[config.mk]
export PLATFORM = ihp-sg13g2
export DESIGN_NAME = wb_gpio_irq_flat
export DESIGN_NICKNAME = d
export VERILOG_FILES = /design/src/rtl/gpio_pkg.sv /design/src/rtl/wb_gpio_irq_if.sv /design/src/rtl/gpio_sync.sv /design/src/rtl/wb_gpio_irq.sv /design/src/flat_wrapper.sv
export SDC_FILE = /design/constraint.sdc
export NUM_CORES = 1
export LEC_CHECK = 0
export BUFFER_PORTS_ARGS = -buffer_cell sg13g2_buf_2
export CORE_MARGIN = 20
export CORE_UTILIZATION = 35
export DETAILED_ROUTE_END_ITERATION = 10
export PLACE_DENSITY = 0.63
export SLEW_MARGIN = 20
export SYNTH_ARGS = -nofsm -noshare
export SYNTH_HDL_FRONTEND = slang
export SYNTH_SLANG_ARGS = --single-unit
[constraint.sdc]
create_clock -name wb_clk_i -period 1.6 [get_ports wb_clk_i]
set_input_delay 0.24 -clock wb_clk_i [delete_from_list [all_inputs] [get_ports wb_clk_i]]
set_output_delay 0.24 -clock wb_clk_i [all_outputs]
set_load 0.005 [all_outputs]
[src/rtl/gpio_pkg.sv]
// Shared constants for the Wishbone GPIO block: register byte offsets, reset values
// and the byte-lane write-mask helper.
package gpio_pkg;

    localparam logic [7:0] OFF_OUT      = 8'h00;
    localparam logic [7:0] OFF_OEB      = 8'h04;
    localparam logic [7:0] OFF_IN       = 8'h08;
    localparam logic [7:0] OFF_IRQ_EN   = 8'h0C;
    localparam logic [7:0] OFF_IRQ_STAT = 8'h10;
    localparam logic [7:0] OFF_ID       = 8'h14;
    localparam logic [7:0] OFF_EDGE     = 8'h18;

    localparam logic [31:0] RST_OUT      = 32'h0000_0000;
    localparam logic [31:0] RST_OEB      = 32'hFFFF_FFFF;
    localparam logic [31:0] RST_IRQ_EN   = 32'h0000_0000;
    localparam logic [31:0] RST_IRQ_STAT = 32'h0000_0000;
    localparam logic [31:0] RST_EDGE     = 32'h0000_0000;

    function automatic logic [31:0] lane_mask(input logic [3:0] sel);
        logic [31:0] m;
        m = 32'h0000_0000;
        for (int b = 0; b < 4; b++) begin
            if (sel[b]) begin
                m[8*b +: 8] = 8'hFF;
            end else begin
                m[8*b +: 8] = 8'h00;
            end
        end
        return m;
    endfunction

endpackage

[src/rtl/wb_gpio_irq_if.sv]
// Wishbone classic slave bus bundle between the wrapper (master) and wb_gpio_irq (slave).
interface wb_gpio_irq_if;
    logic        wbs_stb_i;
    logic        wbs_cyc_i;
    logic        wbs_we_i;
    logic [3:0]  wbs_sel_i;
    logic [31:0] wbs_adr_i;
    logic [31:0] wbs_dat_i;
    logic        wbs_ack_o;
    logic [31:0] wbs_dat_o;

    modport master (
        output wbs_stb_i, wbs_cyc_i, wbs_we_i, wbs_sel_i, wbs_adr_i, wbs_dat_i,
        input  wbs_ack_o, wbs_dat_o
    );

    modport slave (
        input  wbs_stb_i, wbs_cyc_i, wbs_we_i, wbs_sel_i, wbs_adr_i, wbs_dat_i,
        output wbs_ack_o, wbs_dat_o
    );
endinterface

[src/rtl/gpio_sync.sv]
// Pad input path: 2-flop synchronizer, previous-value flop and per-bit edge detect
// (rising, or falling where edge_sel is set); edges are suppressed for 3 cycles after reset.
module gpio_sync #(
    parameter int unsigned NIO = 32
) (
    input  logic           clk,
    input  logic           rst_n,
    input  logic [NIO-1:0] io_in,
    input  logic [NIO-1:0] edge_sel,
    output logic [NIO-1:0] in_sync,
    output logic [NIO-1:0] edge_det
);

    logic [NIO-1:0] sync1_r;
    logic [NIO-1:0] sync2_r;
    logic [NIO-1:0] prev_r;
    logic [1:0]     mask_cnt_r;
    logic [NIO-1:0] rise_s;
    logic [NIO-1:0] fall_s;

    // Synchronizer chain and previous-value flop
    always_ff @(posedge clk or negedge rst_n) begin
        if (!rst_n) begin
            sync1_r <= '0;
            sync2_r <= '0;
            prev_r  <= '0;
        end else begin
            sync1_r <= io_in;
            sync2_r <= sync1_r;
            prev_r  <= sync2_r;
        end
    end

    // Saturating counter that arms edge detection once the chain holds real samples
    always_ff @(posedge clk or negedge rst_n) begin
        if (!rst_n) begin
            mask_cnt_r <= 2'd0;
        end else if (mask_cnt_r != 2'd3) begin
            mask_cnt_r <= mask_cnt_r + 2'd1;
        end
    end

    // Edge select and post-reset masking
    always_comb begin
        rise_s = sync2_r & ~prev_r;
        fall_s = ~sync2_r & prev_r;
        if (mask_cnt_r == 2'd3) begin
            edge_det = (rise_s & ~edge_sel) | (fall_s & edge_sel);
        end else begin
            edge_det = '0;
        end
    end

    assign in_sync = sync2_r;

endmodule

[src/rtl/wb_gpio_irq.sv]
// Wishbone GPIO slave with sticky input-edge status and a level interrupt.
// Optional per-bit falling-edge select register when GPIO_EDGE_SEL_EN is defined.
module wb_gpio_irq
    import gpio_pkg::*;
#(
    parameter int unsigned NIO       = 32,
    parameter logic [31:0] BASE_ADDR = 32'h3000_0000,
    parameter logic [31:0] ID_VALUE  = 32'h6770_0001
) (
    input  logic           wb_clk_i,
    input  logic           wb_rst_ni,
    wb_gpio_irq_if.slave   wb,
    input  logic [NIO-1:0] io_in,
    output logic [NIO-1:0] io_out,
    output logic [NIO-1:0] io_oeb,
    output logic           irq_o
);

    logic           hit_s;
    logic           req_s;
    logic           wr_s;
    logic [7:0]     off_s;
    logic [31:0]    lane_s;
    logic [NIO-1:0] wm_s;
    logic [NIO-1:0] wd_s;
    logic [31:0]    rd_data_s;
    logic [NIO-1:0] clr_s;
    logic [NIO-1:0] stat_nxt_s;
    logic [NIO-1:0] in_s;
    logic [NIO-1:0] edge_s;
    logic [NIO-1:0] edge_sel_s;
    logic           unused_s;

    logic           ack_r;
    logic [31:0]    dat_r;
    logic [NIO-1:0] out_r;
    logic [NIO-1:0] oeb_r;
    logic [NIO-1:0] en_r;
    logic [NIO-1:0] stat_r;
    logic           irq_r;

    // A request is never taken while ack is high, so held strobes ack every other cycle
    assign hit_s    = (wb.wbs_adr_i[31:8] == BASE_ADDR[31:8]);
    assign req_s    = wb.wbs_stb_i & wb.wbs_cyc_i & hit_s & ~ack_r;
    assign wr_s     = req_s & wb.wbs_we_i;
    assign off_s    = {wb.wbs_adr_i[7:2], 2'b00};
    assign lane_s   = lane_mask(wb.wbs_sel_i);
    assign wm_s     = lane_s[NIO-1:0];
    assign wd_s     = wb.wbs_dat_i[NIO-1:0];
    assign unused_s = ^wb.wbs_adr_i[1:0];

    gpio_sync #(.NIO(NIO)) u_sync (
        .clk      (wb_clk_i),
        .rst_n    (wb_rst_ni),
        .io_in    (io_in),
        .edge_sel (edge_sel_s),
        .in_sync  (in_s),
        .edge_det (edge_s)
    );

`ifdef GPIO_EDGE_SEL_EN
    logic [NIO-1:0] edge_r;

    // Edge polarity register
    always_ff @(posedge wb_clk_i or negedge wb_rst_ni) begin
        if (!wb_rst_ni) begin
            edge_r <= RST_EDGE[NIO-1:0];
        end else if (wr_s && (off_s == OFF_EDGE)) begin
            edge_r <= (edge_r & ~wm_s) | (wd_s & wm_s);
        end
    end

    assign edge_sel_s = edge_r;
`else
    assign edge_sel_s = '0;
`endif

    // Read mux; unimplemented bits and offsets read as zero
    always_comb begin
        rd_data_s = 32'h0000_0000;
        case (off_s)
            OFF_OUT:      rd_data_s[NIO-1:0] = out_r;
            OFF_OEB:      rd_data_s[NIO-1:0] = oeb_r;
            OFF_IN:       rd_data_s[NIO-1:0] = in_s;
            OFF_IRQ_EN:   rd_data_s[NIO-1:0] = en_r;
            OFF_IRQ_STAT: rd_data_s[NIO-1:0] = stat_r;
            OFF_ID:       rd_data_s          = ID_VALUE;
`ifdef GPIO_EDGE_SEL_EN
            OFF_EDGE:     rd_data_s[NIO-1:0] = edge_r;
`endif
            default:      rd_data_s          = 32'h0000_0000;
        endcase
    end

    // Status update: W1C clear first, then OR in new edges so a same-cycle set wins
    always_comb begin
        if (wr_s && (off_s == OFF_IRQ_STAT)) begin
            clr_s = wd_s & wm_s;
        end else begin
            clr_s = '0;
        end
        stat_nxt_s = (stat_r & ~clr_s) | edge_s;
    end

    // Bus handshake and registered read data
    always_ff @(posedge wb_clk_i or negedge wb_rst_ni) begin
        if (!wb_rst_ni) begin
            ack_r <= 1'b0;
            dat_r <= 32'h0000_0000;
        end else begin
            ack_r <= req_s;
            if (req_s && !wb.wbs_we_i) begin
                dat_r <= rd_data_s;
            end
        end
    end

    // Control/status registers and interrupt output
    always_ff @(posedge wb_clk_i or negedge wb_rst_ni) begin
        if (!wb_rst_ni) begin
            out_r  <= RST_OUT[NIO-1:0];
            oeb_r  <= RST_OEB[NIO-1:0];
            en_r   <= RST_IRQ_EN[NIO-1:0];
            stat_r <= RST_IRQ_STAT[NIO-1:0];
            irq_r  <= 1'b0;
        end else begin
            if (wr_s) begin
                case (off_s)
                    OFF_OUT:    out_r <= (out_r & ~wm_s) | (wd_s & wm_s);
                    OFF_OEB:    oeb_r <= (oeb_r & ~wm_s) | (wd_s & wm_s);
                    OFF_IRQ_EN: en_r  <= (en_r  & ~wm_s) | (wd_s & wm_s);
                    default:    ;
                endcase
            end
            stat_r <= stat_nxt_s;
            irq_r  <= |(stat_r & en_r);
        end
    end

    assign wb.wbs_ack_o = ack_r;
    assign wb.wbs_dat_o = dat_r;
    assign io_out       = out_r;
    assign io_oeb       = oeb_r;
    assign irq_o        = irq_r;

endmodule

[src/flat_wrapper.sv]
// flat-port wrapper written by rule: the top's interface ports become plain ports
module wb_gpio_irq_flat import gpio_pkg::*;
#(
    parameter int unsigned NIO       = 32,
    parameter logic [31:0] BASE_ADDR = 32'h3000_0000,
    parameter logic [31:0] ID_VALUE  = 32'h6770_0001
)
  (wb_clk_i, wb_rst_ni, io_in, io_out, io_oeb, irq_o, wb_wbs_stb_i, wb_wbs_cyc_i, wb_wbs_we_i, wb_wbs_sel_i, wb_wbs_adr_i, wb_wbs_dat_i, wb_wbs_ack_o, wb_wbs_dat_o);
  wb_gpio_irq_if wb_i ();
  input  logic wb_clk_i;
  input  logic wb_rst_ni;
  input  logic [NIO-1:0] io_in;
  output logic [NIO-1:0] io_out;
  output logic [NIO-1:0] io_oeb;
  output logic irq_o;
  input wire logic [$bits(wb_i.wbs_stb_i)-1:0] wb_wbs_stb_i;
  input wire logic [$bits(wb_i.wbs_cyc_i)-1:0] wb_wbs_cyc_i;
  input wire logic [$bits(wb_i.wbs_we_i)-1:0] wb_wbs_we_i;
  input wire logic [$bits(wb_i.wbs_sel_i)-1:0] wb_wbs_sel_i;
  input wire logic [$bits(wb_i.wbs_adr_i)-1:0] wb_wbs_adr_i;
  input wire logic [$bits(wb_i.wbs_dat_i)-1:0] wb_wbs_dat_i;
  output wire logic [$bits(wb_i.wbs_ack_o)-1:0] wb_wbs_ack_o;
  output wire logic [$bits(wb_i.wbs_dat_o)-1:0] wb_wbs_dat_o;
  assign wb_i.wbs_stb_i = wb_wbs_stb_i;
  assign wb_i.wbs_cyc_i = wb_wbs_cyc_i;
  assign wb_i.wbs_we_i = wb_wbs_we_i;
  assign wb_i.wbs_sel_i = wb_wbs_sel_i;
  assign wb_i.wbs_adr_i = wb_wbs_adr_i;
  assign wb_i.wbs_dat_i = wb_wbs_dat_i;
  assign wb_wbs_ack_o = wb_i.wbs_ack_o;
  assign wb_wbs_dat_o = wb_i.wbs_dat_o;
  wb_gpio_irq #(.NIO(NIO), .BASE_ADDR(BASE_ADDR), .ID_VALUE(ID_VALUE)) u_core (.wb_clk_i(wb_clk_i), .wb_rst_ni(wb_rst_ni), .wb(wb_i), .io_in(io_in), .io_out(io_out), .io_oeb(io_oeb), .irq_o(irq_o));
endmodule
* Word-level counts from Yosys, hierarchy flattened
Index checks and enable logic that the tools add are counted.
** Word-level totals
- Bits of input ports :: 105
- Logic and storage cells :: 54
- Output and inout port bits :: 98
- Bits in registers :: 260
** Cells by class
- $add $sub $neg :: 1
- Bitwise operators :: 19
- Reductions and logical operators :: 8
- Mux-type cells :: 7
- Eq/ne operators :: 8
** Operator list (number)
- 32-bit AND :: 7
- 32-bit one-hot mux with 6 select lines :: 1
- 32-bit bitwise OR :: 4
- 32-bit NOT :: 3
- 32-bit two-way mux :: 2
- 8-bit two-way mux :: 4
- 32-bit OR reduction :: 1
- 24-bit by 22-bit equality test with 1-bit output, second input constant :: 1
- 6-bit by 2-bit equality test with 1-bit output, second input constant :: 2
- 6-bit by 3-bit equality test with 1-bit output, second input constant :: 2
- 8-bit zero test :: 1
- 6-bit by 1-bit equality test with 1-bit output, second input constant :: 1
- 2-bit AND reduction :: 3
- 1-bit AND :: 4
- 2-bit by 1-bit adder with 2-bit output, second input constant :: 1
- 2-bit equality test, second input constant :: 1
- 1-bit logical AND :: 2
- 2-bit inequality test, second input constant :: 1
- 1-bit zero test :: 1
- 1-bit NOT :: 1

* Depth between registers and ports, before layout
Gate-level depths: netlist of the first run.
- Depth in word-level cells :: 9
- Mapped depth :: 9

* By module
From an unflattened synthesis of the first run, not the netlist that was laid out.
** Unflattened totals
- Cell total of the unflattened synthesis :: 914
- Area, all modules :: 20312.7 sq um
** Modules (own cells, without submodules)
- wb_gpio_irq :: sequential area each 7936.2 sq um, instances 1, cells an instance 682, area an instance 14193.9 sq um
- gpio_sync :: sequential area each 4800.9 sq um, instances 1, cells an instance 232, area an instance 6118.8 sq um

* Worst setup path before layout of the first run
OpenSTA, ideal clock, no wires.
- Path type :: input port to flip-flop
- From :: input port wb_wbs_adr_i[16]
- To :: register u_core.dat_r[30] (netlist: u_core.wb.wbs_dat_o[30])
- Data arrival time :: 1.218 ns
- Stages on the path :: 7
- Required time :: 1.478 ns
- Slack :: 0.260 ns
- Library setup time :: 0.122 ns
- Buffers on the path :: 3
- Path through :: nor4_1 > nand4_1 > buf_2 > nor4_1 > buf_2 > buf_2 > mux2_1
** Between the ends
- Longest elaborated chain between the ends :: 4
** RTL lines
- start: declaration :: line flat_wrapper.sv:20 : input wire logic [$bits(wb_i.wbs_adr_i)-1:0] wb_wbs_adr_i;
- 24-bit by 22-bit equality test with 1-bit output :: line wb_gpio_irq.sv:43 : assign hit_s = (wb.wbs_adr_i[31:8] == BASE_ADDR[31:8]);
- 1-bit AND (2 in series) :: line wb_gpio_irq.sv:44 : assign req_s = wb.wbs_stb_i & wb.wbs_cyc_i & hit_s & ~ack_r;
- 1-bit logical AND :: line wb_gpio_irq.sv:112 : if (req_s && !wb.wbs_we_i) begin
- end signal: assignment :: line wb_gpio_irq.sv:113 : dat_r <= rd_data_s;
- end: declaration :: line wb_gpio_irq.sv:35 : logic [31:0] dat_r;
No other way between the ends.
A chain may end at the register's enable or synchronous reset.

* Worst setup path in the final report of the first run
- From :: register u_core.ack_r (netlist: u_core.wb.wbs_ack_o)
- To :: register u_core.out_r[21] (netlist: u_core.io_out[21])
** Between the ends
- Longest elaborated chain between the ends :: 4
** RTL lines
- start: declaration :: line wb_gpio_irq.sv:34 : logic ack_r;
- start signal: assignment :: line wb_gpio_irq.sv:111 : ack_r <= req_s;
- 1-bit NOT :: line wb_gpio_irq.sv:44
- 1-bit AND :: line wb_gpio_irq.sv:44
- 1-bit AND :: line wb_gpio_irq.sv:45 : assign wr_s = req_s & wb.wbs_we_i;
- 2-bit AND reduction (no line)
- end signal: assignment :: line wb_gpio_irq.sv:121 : out_r <= RST_OUT[NIO-1:0];
- end signal: assignment :: line wb_gpio_irq.sv:129 : OFF_OUT: out_r <= (out_r & ~wm_s) | (wd_s & wm_s);
- end: declaration :: line wb_gpio_irq.sv:36 : logic [NIO-1:0] out_r;
No other way between the ends.

==> results_dict.tcl, run 1 <==
set metrics [dict create \
    status "completed" \
    synth_fp_nets 1028 \
    clock_sinks 260 \
    htreeDepth 3 \
    grt_use_total 0.0800 \
    finalWorstSetupSlack_ps 217 \
    tightest_slew_ps 335 \
    setup_viol_count_final 0 \
    num_antenna_cells 0 \
    seq_area_frac_synth 0.649 \
    multi_input_area_um2 5970 \
    drv_fanout 0 \
    fillers 3112 \
    dieArea_um2 76600 \
    vias_per_cell 6.42 \
    ant_nets 0 \
    cts_setup_buffers 0 \
    nNetsFinal 1391 \
    critPathSlowestCell "buf_1" \
    nWellTaps 0 \
    power.density_nw_per_um2 611 \
    core_area_um2 54600 \
    wirelength_mm 47.8 \
    crit_path_start_kind "flip-flop" \
    rows 61 \
    fp.dieW_um 277 \
    clkLatencyLatePin_ps 310 \
    syn_area_um2 19600 \
    ir_worst_vdd_v 0.00589 \
    dr_wl_metal3_mm 22.5 \
    clock_skew_ps 10.7 \
    crit_path_end_kind "flip-flop" \
    cts_tree "done" \
    cp_cell_sequence "nor2_1, nand4_1, buf_2, nor3_1, buf_1, nand2_1, buf_2, mux2_1" \
    max_freq_mhz 723 \
    cts_inserted_buffers 42 \
    wire_per_inst_um 37.0 \
    cts_root_buffer "buf_8" \
    critPathKind "flip-flop to flip-flop" \
    slew_headroom 0.866 \
    metal4_length_mm 1.40 \
    ios 203 \
    overflow 0 \
    grt_pass1_vias 8647 \
    drc 0 \
    ys_warn_count 1 \
    critPathMostFrequentCell "buf_2" \
    design_area_um2 24900 \
    postPlaceCellArea_um2 22400 \
    hold_path.class "input pin to flip-flop" \
    grt_pass1_wl_mm 68.8 \
    synthDistinctLibCells 30 \
    fin_crit_sh 0.864 \
    drt-metal2-wl_mm 23.8 \
    antenna_found_initial 0 \
    cpPeakStageDelay_ps 200 \
    drive_above_1_share 0.245 \
    cts.path.max_buffers 3 \
    register_area_um2 12700 \
    leakagePower_uw 2.04 \
    firstDrtPassIters 4 \
    critPathArrivalTime_ps 1570 \
    start_util 0.360 \
    rsz0062_at_grt "false" \
    syn_avg_cell_area_um2 21.3 \
    crit_required_ps 1780 \
    gp_congestion 0.558 \
    die_y_um 277 \
    grt_max_degree 9 \
    totalPowerFinal_uw 15200 \
    dp_hpwl_mm 38.5 \
    finalHoldViolCount 0 \
    path_clk_slew_ps 30 \
    areaGrowthSynthToFinish_pct 26.9 \
    synth-seq-cells 260 \
    drv_cap 0 \
    io_buffers 200 \
    path_max_fanout 7 \
    drv_slew 0 \
    dp_slack_ps -13.9 \
    vias 8293 \
    drt_iter0_drc 407 \
    syn_inst 923 \
    period_needed_ps 1380 \
]
## worst paths after layout
| check | from | end | slack [ps] | cells after the start |
|---|---|---|---|---|
| worst min register to register | u_core.u_sync.sync1_r[7] | u_core.u_sync.in_sync[7] | 190 | 0 |
| worst max-delay path | u_core.wb.wbs_ack_o | u_core.io_out[21] | 220 | 8 |
| min in group asynchronous | wb_rst_ni | u_core.u_sync.prev_r[17] | 210 | 1 |
| max in group asynchronous | wb_rst_ni | u_core.io_out[5] | 810 | 4 |
| worst max register to register | u_core.wb.wbs_ack_o | u_core.io_out[21] | 220 | 8 |
| worst min-delay path | wb_wbs_dat_i[29] | u_core.io_oeb[29] | 100 | 2 |
## flip-flops by register name, summed over array words and instances (netlist names)
name                      cells
u_core.stat_r                32
u_core.wb.wbs_dat_o          32
u_core.io_out                32
u_core.en_r                  32
u_core.io_oeb                32
u_core.irq_o                  1
u_core.u_sync.prev_r         32
u_core.u_sync.in_sync        32
u_core.u_sync.sync1_r        32
u_core.wb.wbs_ack_o           1
u_core.u_sync.mask_cnt_r      2
## stage by stage
step	hold slack, ps	setup TNS [ps]	std cells	util
after floorplan	184	0	923	-
after CTS	0.893	0	1289	0.456
final	103	0	1292	0.457
after global placement	185	0	1210	0.410
after detailed placement	184	-88.0	1210	0.410
after global routing	64.7	0	1292	0.457
## placed cells by master (no fill, tap or decap), types with 4 or more instances in the layout
cell / instances
dfrbpq_1: 260
buf_2: 232
o21ai_1: 96
mux2_1: 94
buf_1: 91
inv_1: 64
nand2_1: 50
a21oi_1: 43
buf_16: 40
nor3_1: 38
nand3_1: 37
nor2_1: 35
a21o_1: 32
dlygate4sd3_1: 32
a22oi_1: 29
buf_8: 27
a221oi_1: 21
nand2b_1: 15
nand4_1: 13
buf_4: 8
and2_1: 7
nor4_1: 5
nand2_2: 5
and4_1: 4
## what timing repair did
action,CTS,global route
gates resized for setup,0,0
hold buffers,29,3
hold endpoints to repair,29,3
## final cells by class
type                    count  share of cell area
multi-input cells         537               0.239
flip-flops and latches    260               0.511
clock buffers              49              0.0813
repair buffers            381               0.154
clock inverters             1            0.000437
inverters                  64              0.0140
## routing by layer
metal	up-vias	share of wire	GRT usage
Metal1	4200	-	-
Metal2	3889	0.50	0.190
Metal3	202	0.47	0.135
Metal4	2	0.029	0.000616
Metal5	-	0.00010	0
## synth_stat cells, drive strengths merged
cell type / count / area share
dfrbpq: 260 / 0.65
o21ai: 96 / 0.044
mux2: 94 / 0.087
inv: 64 / 0.018
buf: 62 / 0.030
nand2: 55 / 0.021
a21oi: 43 / 0.020
nor3: 40 / 0.019
nand3: 37 / 0.017
nor2: 35 / 0.013
a21o: 32 / 0.021
a22oi: 29 / 0.016
a221oi: 21 / 0.016
nand2b: 15 / 0.0069
nand4: 13 / 0.0072
and2: 7 / 0.0032
nor4: 6 / 0.0039
and4: 4 / 0.0030
nor2b: 3 / 0.0014
or3: 3 / 0.0019
and3: 1 / 0.00065
nand3b: 1 / 0.00065
or2: 1 / 0.00046
or4: 1 / 0.00074
## report_power, final
part	internal (uW)	switching [uW]	total [uW]
clock	4030	1980	6010
combinational	208	257	465
sequential	8710	28.8	8740
## critical path: cells and delay by family, from the launching register on
family,cells,cell delay [ps]
buffers and inverters,3,500
and+or+nand+nor,4,430
muxes,1,160
DFF,1,180
## kinds of logic after synthesis
kind of cell	after synthesis	synth area share
compound gates	221	0.116
buf+inv	126	0.0473
flops	260	0.649
mux	94	0.0869
simple gates	222	0.101
Note: power is estimated with default switching activity, not from simulation.
==> inputs of run 2 (changes only) <==
- clock period: 1.6 -> 1.7 ns (I/O delays scaled with it)
==> results_dict.tcl, run 2 (synthesis results as in run 1) <==
set metrics [dict create \
    status "completed" \
    start_util 0.360 \
    grt_use_total 0.0801 \
    ios 203 \
    fin_util 0.445 \
    drive_above_1_share 0.238 \
    fin_crit_sh 0.833 \
    fp.dieW_um 277 \
    cts_resized 0 \
    crit_path_start_kind "flip-flop" \
    cts_inserted_buffers 42 \
    rsz0062_at_grt "false" \
    clock_sinks 260 \
    slew_headroom 0.865 \
    critPathKind "flip-flop to flip-flop" \
    hold_path.class "input pin to flip-flop" \
    drc 0 \
    ff2ff_path_depth 9 \
    critPathArrivalTime_ps 1590 \
    crit_path_end_kind "flip-flop" \
    drv_cap 0 \
    grt_pass1_vias 8677 \
    final_cell_mix "dfrbpq_1, buf_2, buf_1, o21ai_1, mux2_1" \
    gp_congestion 0.557 \
    critPathMostFrequentCell "nor2_1" \
    postPlaceCellArea_um2 22100 \
    wirelength_mm 47.8 \
    ant_nets 0 \
    die_y_um 277 \
    holdPathEnd "u_core.u_sync.sync1_r[2]" \
    reg2reg_to "u_core.wb.wbs_dat_o[2]" \
    dp_hpwl_mm 38.7 \
    drv_slew 0 \
    critPathSlowestCell "nor4_1" \
    min_from "io_in[2]" \
    vias_per_cell 6.46 \
    leakagePower_uw 2.06 \
    max_freq_mhz 706 \
    path_clk_slew_ps 30 \
    clock_skew_ps 8.79 \
    ir_worst_vdd_v 0.0111 \
    grt_pass1_wl_mm 68.8 \
    dieArea_um2 76600 \
    period_needed_ps 1420 \
    grt_max_degree 9 \
    layout_commonest_cell "dfrbpq_1" \
    totalPowerFinal_uw 14300 \
    setup_viol_count_final 0 \
    rows 61 \
    drt_iter0_drc 427 \
    tightest_slew_ps 338 \
    htreeDepth 3 \
    crit_required_ps 1870 \
    ctsHoldBuffers 0 \
    areaGrowthSynthToFinish_pct 23.7 \
    finalHoldViolCount 0 \
    cpPeakStageDelay_ps 240 \
    antenna_found_initial 0 \
    cts.path.max_buffers 3 \
    cts_tree "done" \
    hold_depth 1 \
    vias 8194 \
    cp_cell_sequence "nor2_1, nand4_1, buf_1, nor4_1, buf_4, buf_8, buf_2, nor2_1, a21oi_1" \
    nWellTaps 0 \
    cts_root_buffer "buf_8" \
    num_antenna_cells 0 \
    path_max_fanout 8 \
    firstDrtPassIters 4 \
    core_area_um2 54600 \
    r2r-start "u_core.wb.wbs_ack_o" \
    clkLatencyLatePin_ps 300 \
    overflow 0 \
    design_area_um2 24300 \
    power.density_nw_per_um2 587 \
    io_buffers 200 \
    cts_setup_buffers 0 \
    fillers 3182 \
    drv_fanout 0 \
    ff2ff_setup_slack_ps 280 \
    finalSetupTns_ps 0 \
    nNetsFinal 1368 \
    wire_per_inst_um 37.7 \
]
[run 2: changes by cell type in the layout (fill, tap and decap cells not counted), sizes merged]
cell,previous run,this run
dlygate4sd3,32,6
buf,398,401
[run 2: metal layers]
layer,global-route usage,wire [um],part of all wire,up-vias
Metal1,-,-,-,4154
Metal2,0.189,24100,0.50,3859
Metal3,0.136,22500,0.47,177
Metal4,0,1130,0.024,4
Metal5,0,36,0.00075,-
[run 2: worst max path at each step]
stage                                         end  slack (ps)  cells past startpoint                start
after floorplan           u_core.wb.wbs_dat_o[30]         350                      7     wb_wbs_adr_i[16]
after global placement          u_core.io_oeb[31]          30                      8      wb_wbs_adr_i[6]
after detailed placement        u_core.io_oeb[29]          10                      8      wb_wbs_adr_i[6]
after CTS                  u_core.wb.wbs_dat_o[2]         300                      9  u_core.wb.wbs_ack_o
after global routing       u_core.wb.wbs_dat_o[7]         200                      9  u_core.wb.wbs_ack_o
final                      u_core.wb.wbs_dat_o[2]         280                      9  u_core.wb.wbs_ack_o
[run 2: worst max-delay path: cells and delay by family, from the launching register on]
| kind | cells | cell delay, ps |
|---|---|---|
| buffers and inverters | 4 | 560 |
| and+or+nand+nor | 4 | 490 |
| DFF | 1 | 180 |
| AOI/OAI and AO/OA | 1 | 70 |
[run 2: power by group]
group	internal [uW]	switching, uW
registers	8200	27.8
clock network	3800	1840
logic	155	236
[run 2: area by class of cell]
type | instances | area (um2) | share of cell area
sequential | 260 | 12700 | 0.525
inverter | 64 | 348 | 0.0143
clock buffer | 49 | 2030 | 0.0835
timing repair buffer | 358 | 3190 | 0.131
multi-input combinational | 537 | 5970 | 0.246
clock inverter | 1 | 10.9 | 0.000448
[run 2: stage by stage]
stage | hold slack, ps | worst slack, ps | instances
after floorplan | 184 | 345 | 923
after global placement | 185 | 29.1 | 1213
after detailed placement | 184 | 13.7 | 1213
after CTS | 8.94 | 299 | 1263
after global routing | 0.154 | 199 | 1269
final | 43.4 | 284 | 1269
==> inputs of run 3 (changes only) <==
- PLACE_DENSITY: 0.63 -> 0.65
- clock period: 1.7 -> 1.3 ns (I/O delays scaled with it)
==> results_dict.tcl, run 3 (synthesis results as in run 1) <==
set metrics [dict create \
    status "completed" \
    reg2reg_to "u_core.io_out[21]" \
    gp_congestion 0.548 \
    drv_cap 0 \
    max_freq_mhz 821 \
    cts_inserted_buffers 42 \
    htreeDepth 3 \
    min_from "wb_wbs_dat_i[25]" \
    nNetsFinal 1427 \
    grt_max_degree 9 \
    drv_slew 0 \
    cts_root_buffer "buf_8" \
    path_max_fanout 7 \
    core_area_um2 54600 \
    ff2ff_path_depth 8 \
    io_buffers 200 \
    vias_per_cell 6.37 \
    setup_viol_count_final 0 \
    num_antenna_cells 0 \
    clock_skew_ps 13.9 \
    crit_path_start_kind "flip-flop" \
    critPathKind "flip-flop to flip-flop" \
    drc 0 \
    drive_above_1_share 0.276 \
    cp_cell_sequence "nor2_2, nand4_1, buf_4, nor3_1, buf_4, nand2_1, buf_4, mux2_1" \
    power.density_nw_per_um2 732 \
    tightest_slew_ps 320 \
    ant_nets 0 \
    critPathMostFrequentCell "buf_4" \
    start_util 0.360 \
    cpPeakStageDelay_ps 180 \
    final_cell_mix "dfrbpq_1, buf_2, o21ai_1, mux2_1, buf_1" \
    fp.dieW_um 277 \
    drv_fanout 0 \
    period_needed_ps 1220 \
    nWellTaps 0 \
    ff2ff_setup_slack_ps 80 \
    path_clk_slew_ps 30 \
    clkLatencyLatePin_ps 310 \
    finalHoldViolCount 0 \
    layout_commonest_cell "dfrbpq_1" \
    die_y_um 277 \
    cts_tree "done" \
    crit_required_ps 1480 \
    crit_path_end_kind "flip-flop" \
    crit_end "u_core.io_out[21]" \
    areaGrowthSynthToFinish_pct 30.6 \
    grt_pass1_wl_mm 70.4 \
    vias 8461 \
    grt_use_total 0.0816 \
    wire_per_inst_um 36.6 \
    finalWorstSetupSlack_ps 81.5 \
    fin_crit_sh 0.937 \
    dp_slack_ps -201 \
    fillers 3095 \
    ir_worst_vdd_v 0.0116 \
    cts_setup_buffers 0 \
    grt_pass1_vias 8967 \
    dp_hpwl_mm 39.0 \
    wirelength_mm 48.6 \
    hold_depth 2 \
    clock_sinks 260 \
    ios 203 \
    critPathSlowestCell "dfrbpq_1" \
    startpoint "u_core.wb.wbs_ack_o" \
    firstDrtPassIters 4 \
    drt_iter0_drc 512 \
    finalSetupTns_ps 0 \
    slew_headroom 0.872 \
    critPathArrivalTime_ps 1400 \
    leakagePower_uw 2.01 \
    antenna_found_initial 0 \
    hold_path.class "input pin to flip-flop" \
    overflow 0 \
    rows 61 \
    dieArea_um2 76600 \
    cts.path.max_buffers 3 \
    r2r-start "u_core.wb.wbs_ack_o" \
]
## run 3: timing repair
item | in CTS | in global routing
endpoints found under the setup margin | 0 | 86
hold buffers | 32 | 0
endpoints found under the hold margin | 32 | 0
gates resized for setup | 0 | 7
## run 3: layout make-up
type                       instances  area, um2  share of cell area
inverter                          64        348              0.0136
clock inverter                     1       10.9            0.000425
multi-input combinational        537       5990               0.234
timing repair buffer             417       4520               0.176
sequential                       260      12700               0.497
clock buffer                      49       2030              0.0791
## run 3: how the worst min path moves through the flow
stage	to
floorplan	u_core.u_sync.in_sync[0]
global placement	u_core.u_sync.in_sync[28]
detailed placement	u_core.u_sync.in_sync[21]
CTS	u_core.io_oeb[25]
global route	u_core.io_oeb[25]
finish	u_core.io_oeb[25]
## run 3: report_power, final
| group | total (uW) | switching [uW] | internal (uW) |
|---|---|---|---|
| Clock | 7390 | 2430 | 4970 |
| Combinational | 613 | 325 | 288 |
| Sequential | 10800 | 36.5 | 10700 |
| Total | 18800 | 2790 | 16000 |
## run 3: metrics by stage
step           area (um2)  utilization  power [uW]  hold WS (ps)  instances
4_1_cts             25600        0.469       18800          41.9       1328
6_report            25600        0.470       18800          62.7       1328
2_1_floorplan       19600            -       11000           184        923
3_3_place_gp        23000        0.422       11400           184       1246
5_1_grt             25600        0.470       19100          33.1       1328
3_5_place_dp        23000        0.422       11400           184       1246
## run 3: critical path, delay by kind of cell, from the launching register on
| kind | cells | cell delay [ps] |
|---|---|---|
| mux | 1 | 140 |
| buf+inv | 3 | 410 |
| simple gates | 4 | 370 |
| flops | 1 | 180 |
## run 3: metal layers
metal,wire length [um],GRT usage
Metal2,24700,0.195
Metal4,1180,0.000112
Metal5,114,0.000448
Metal3,22600,0.137
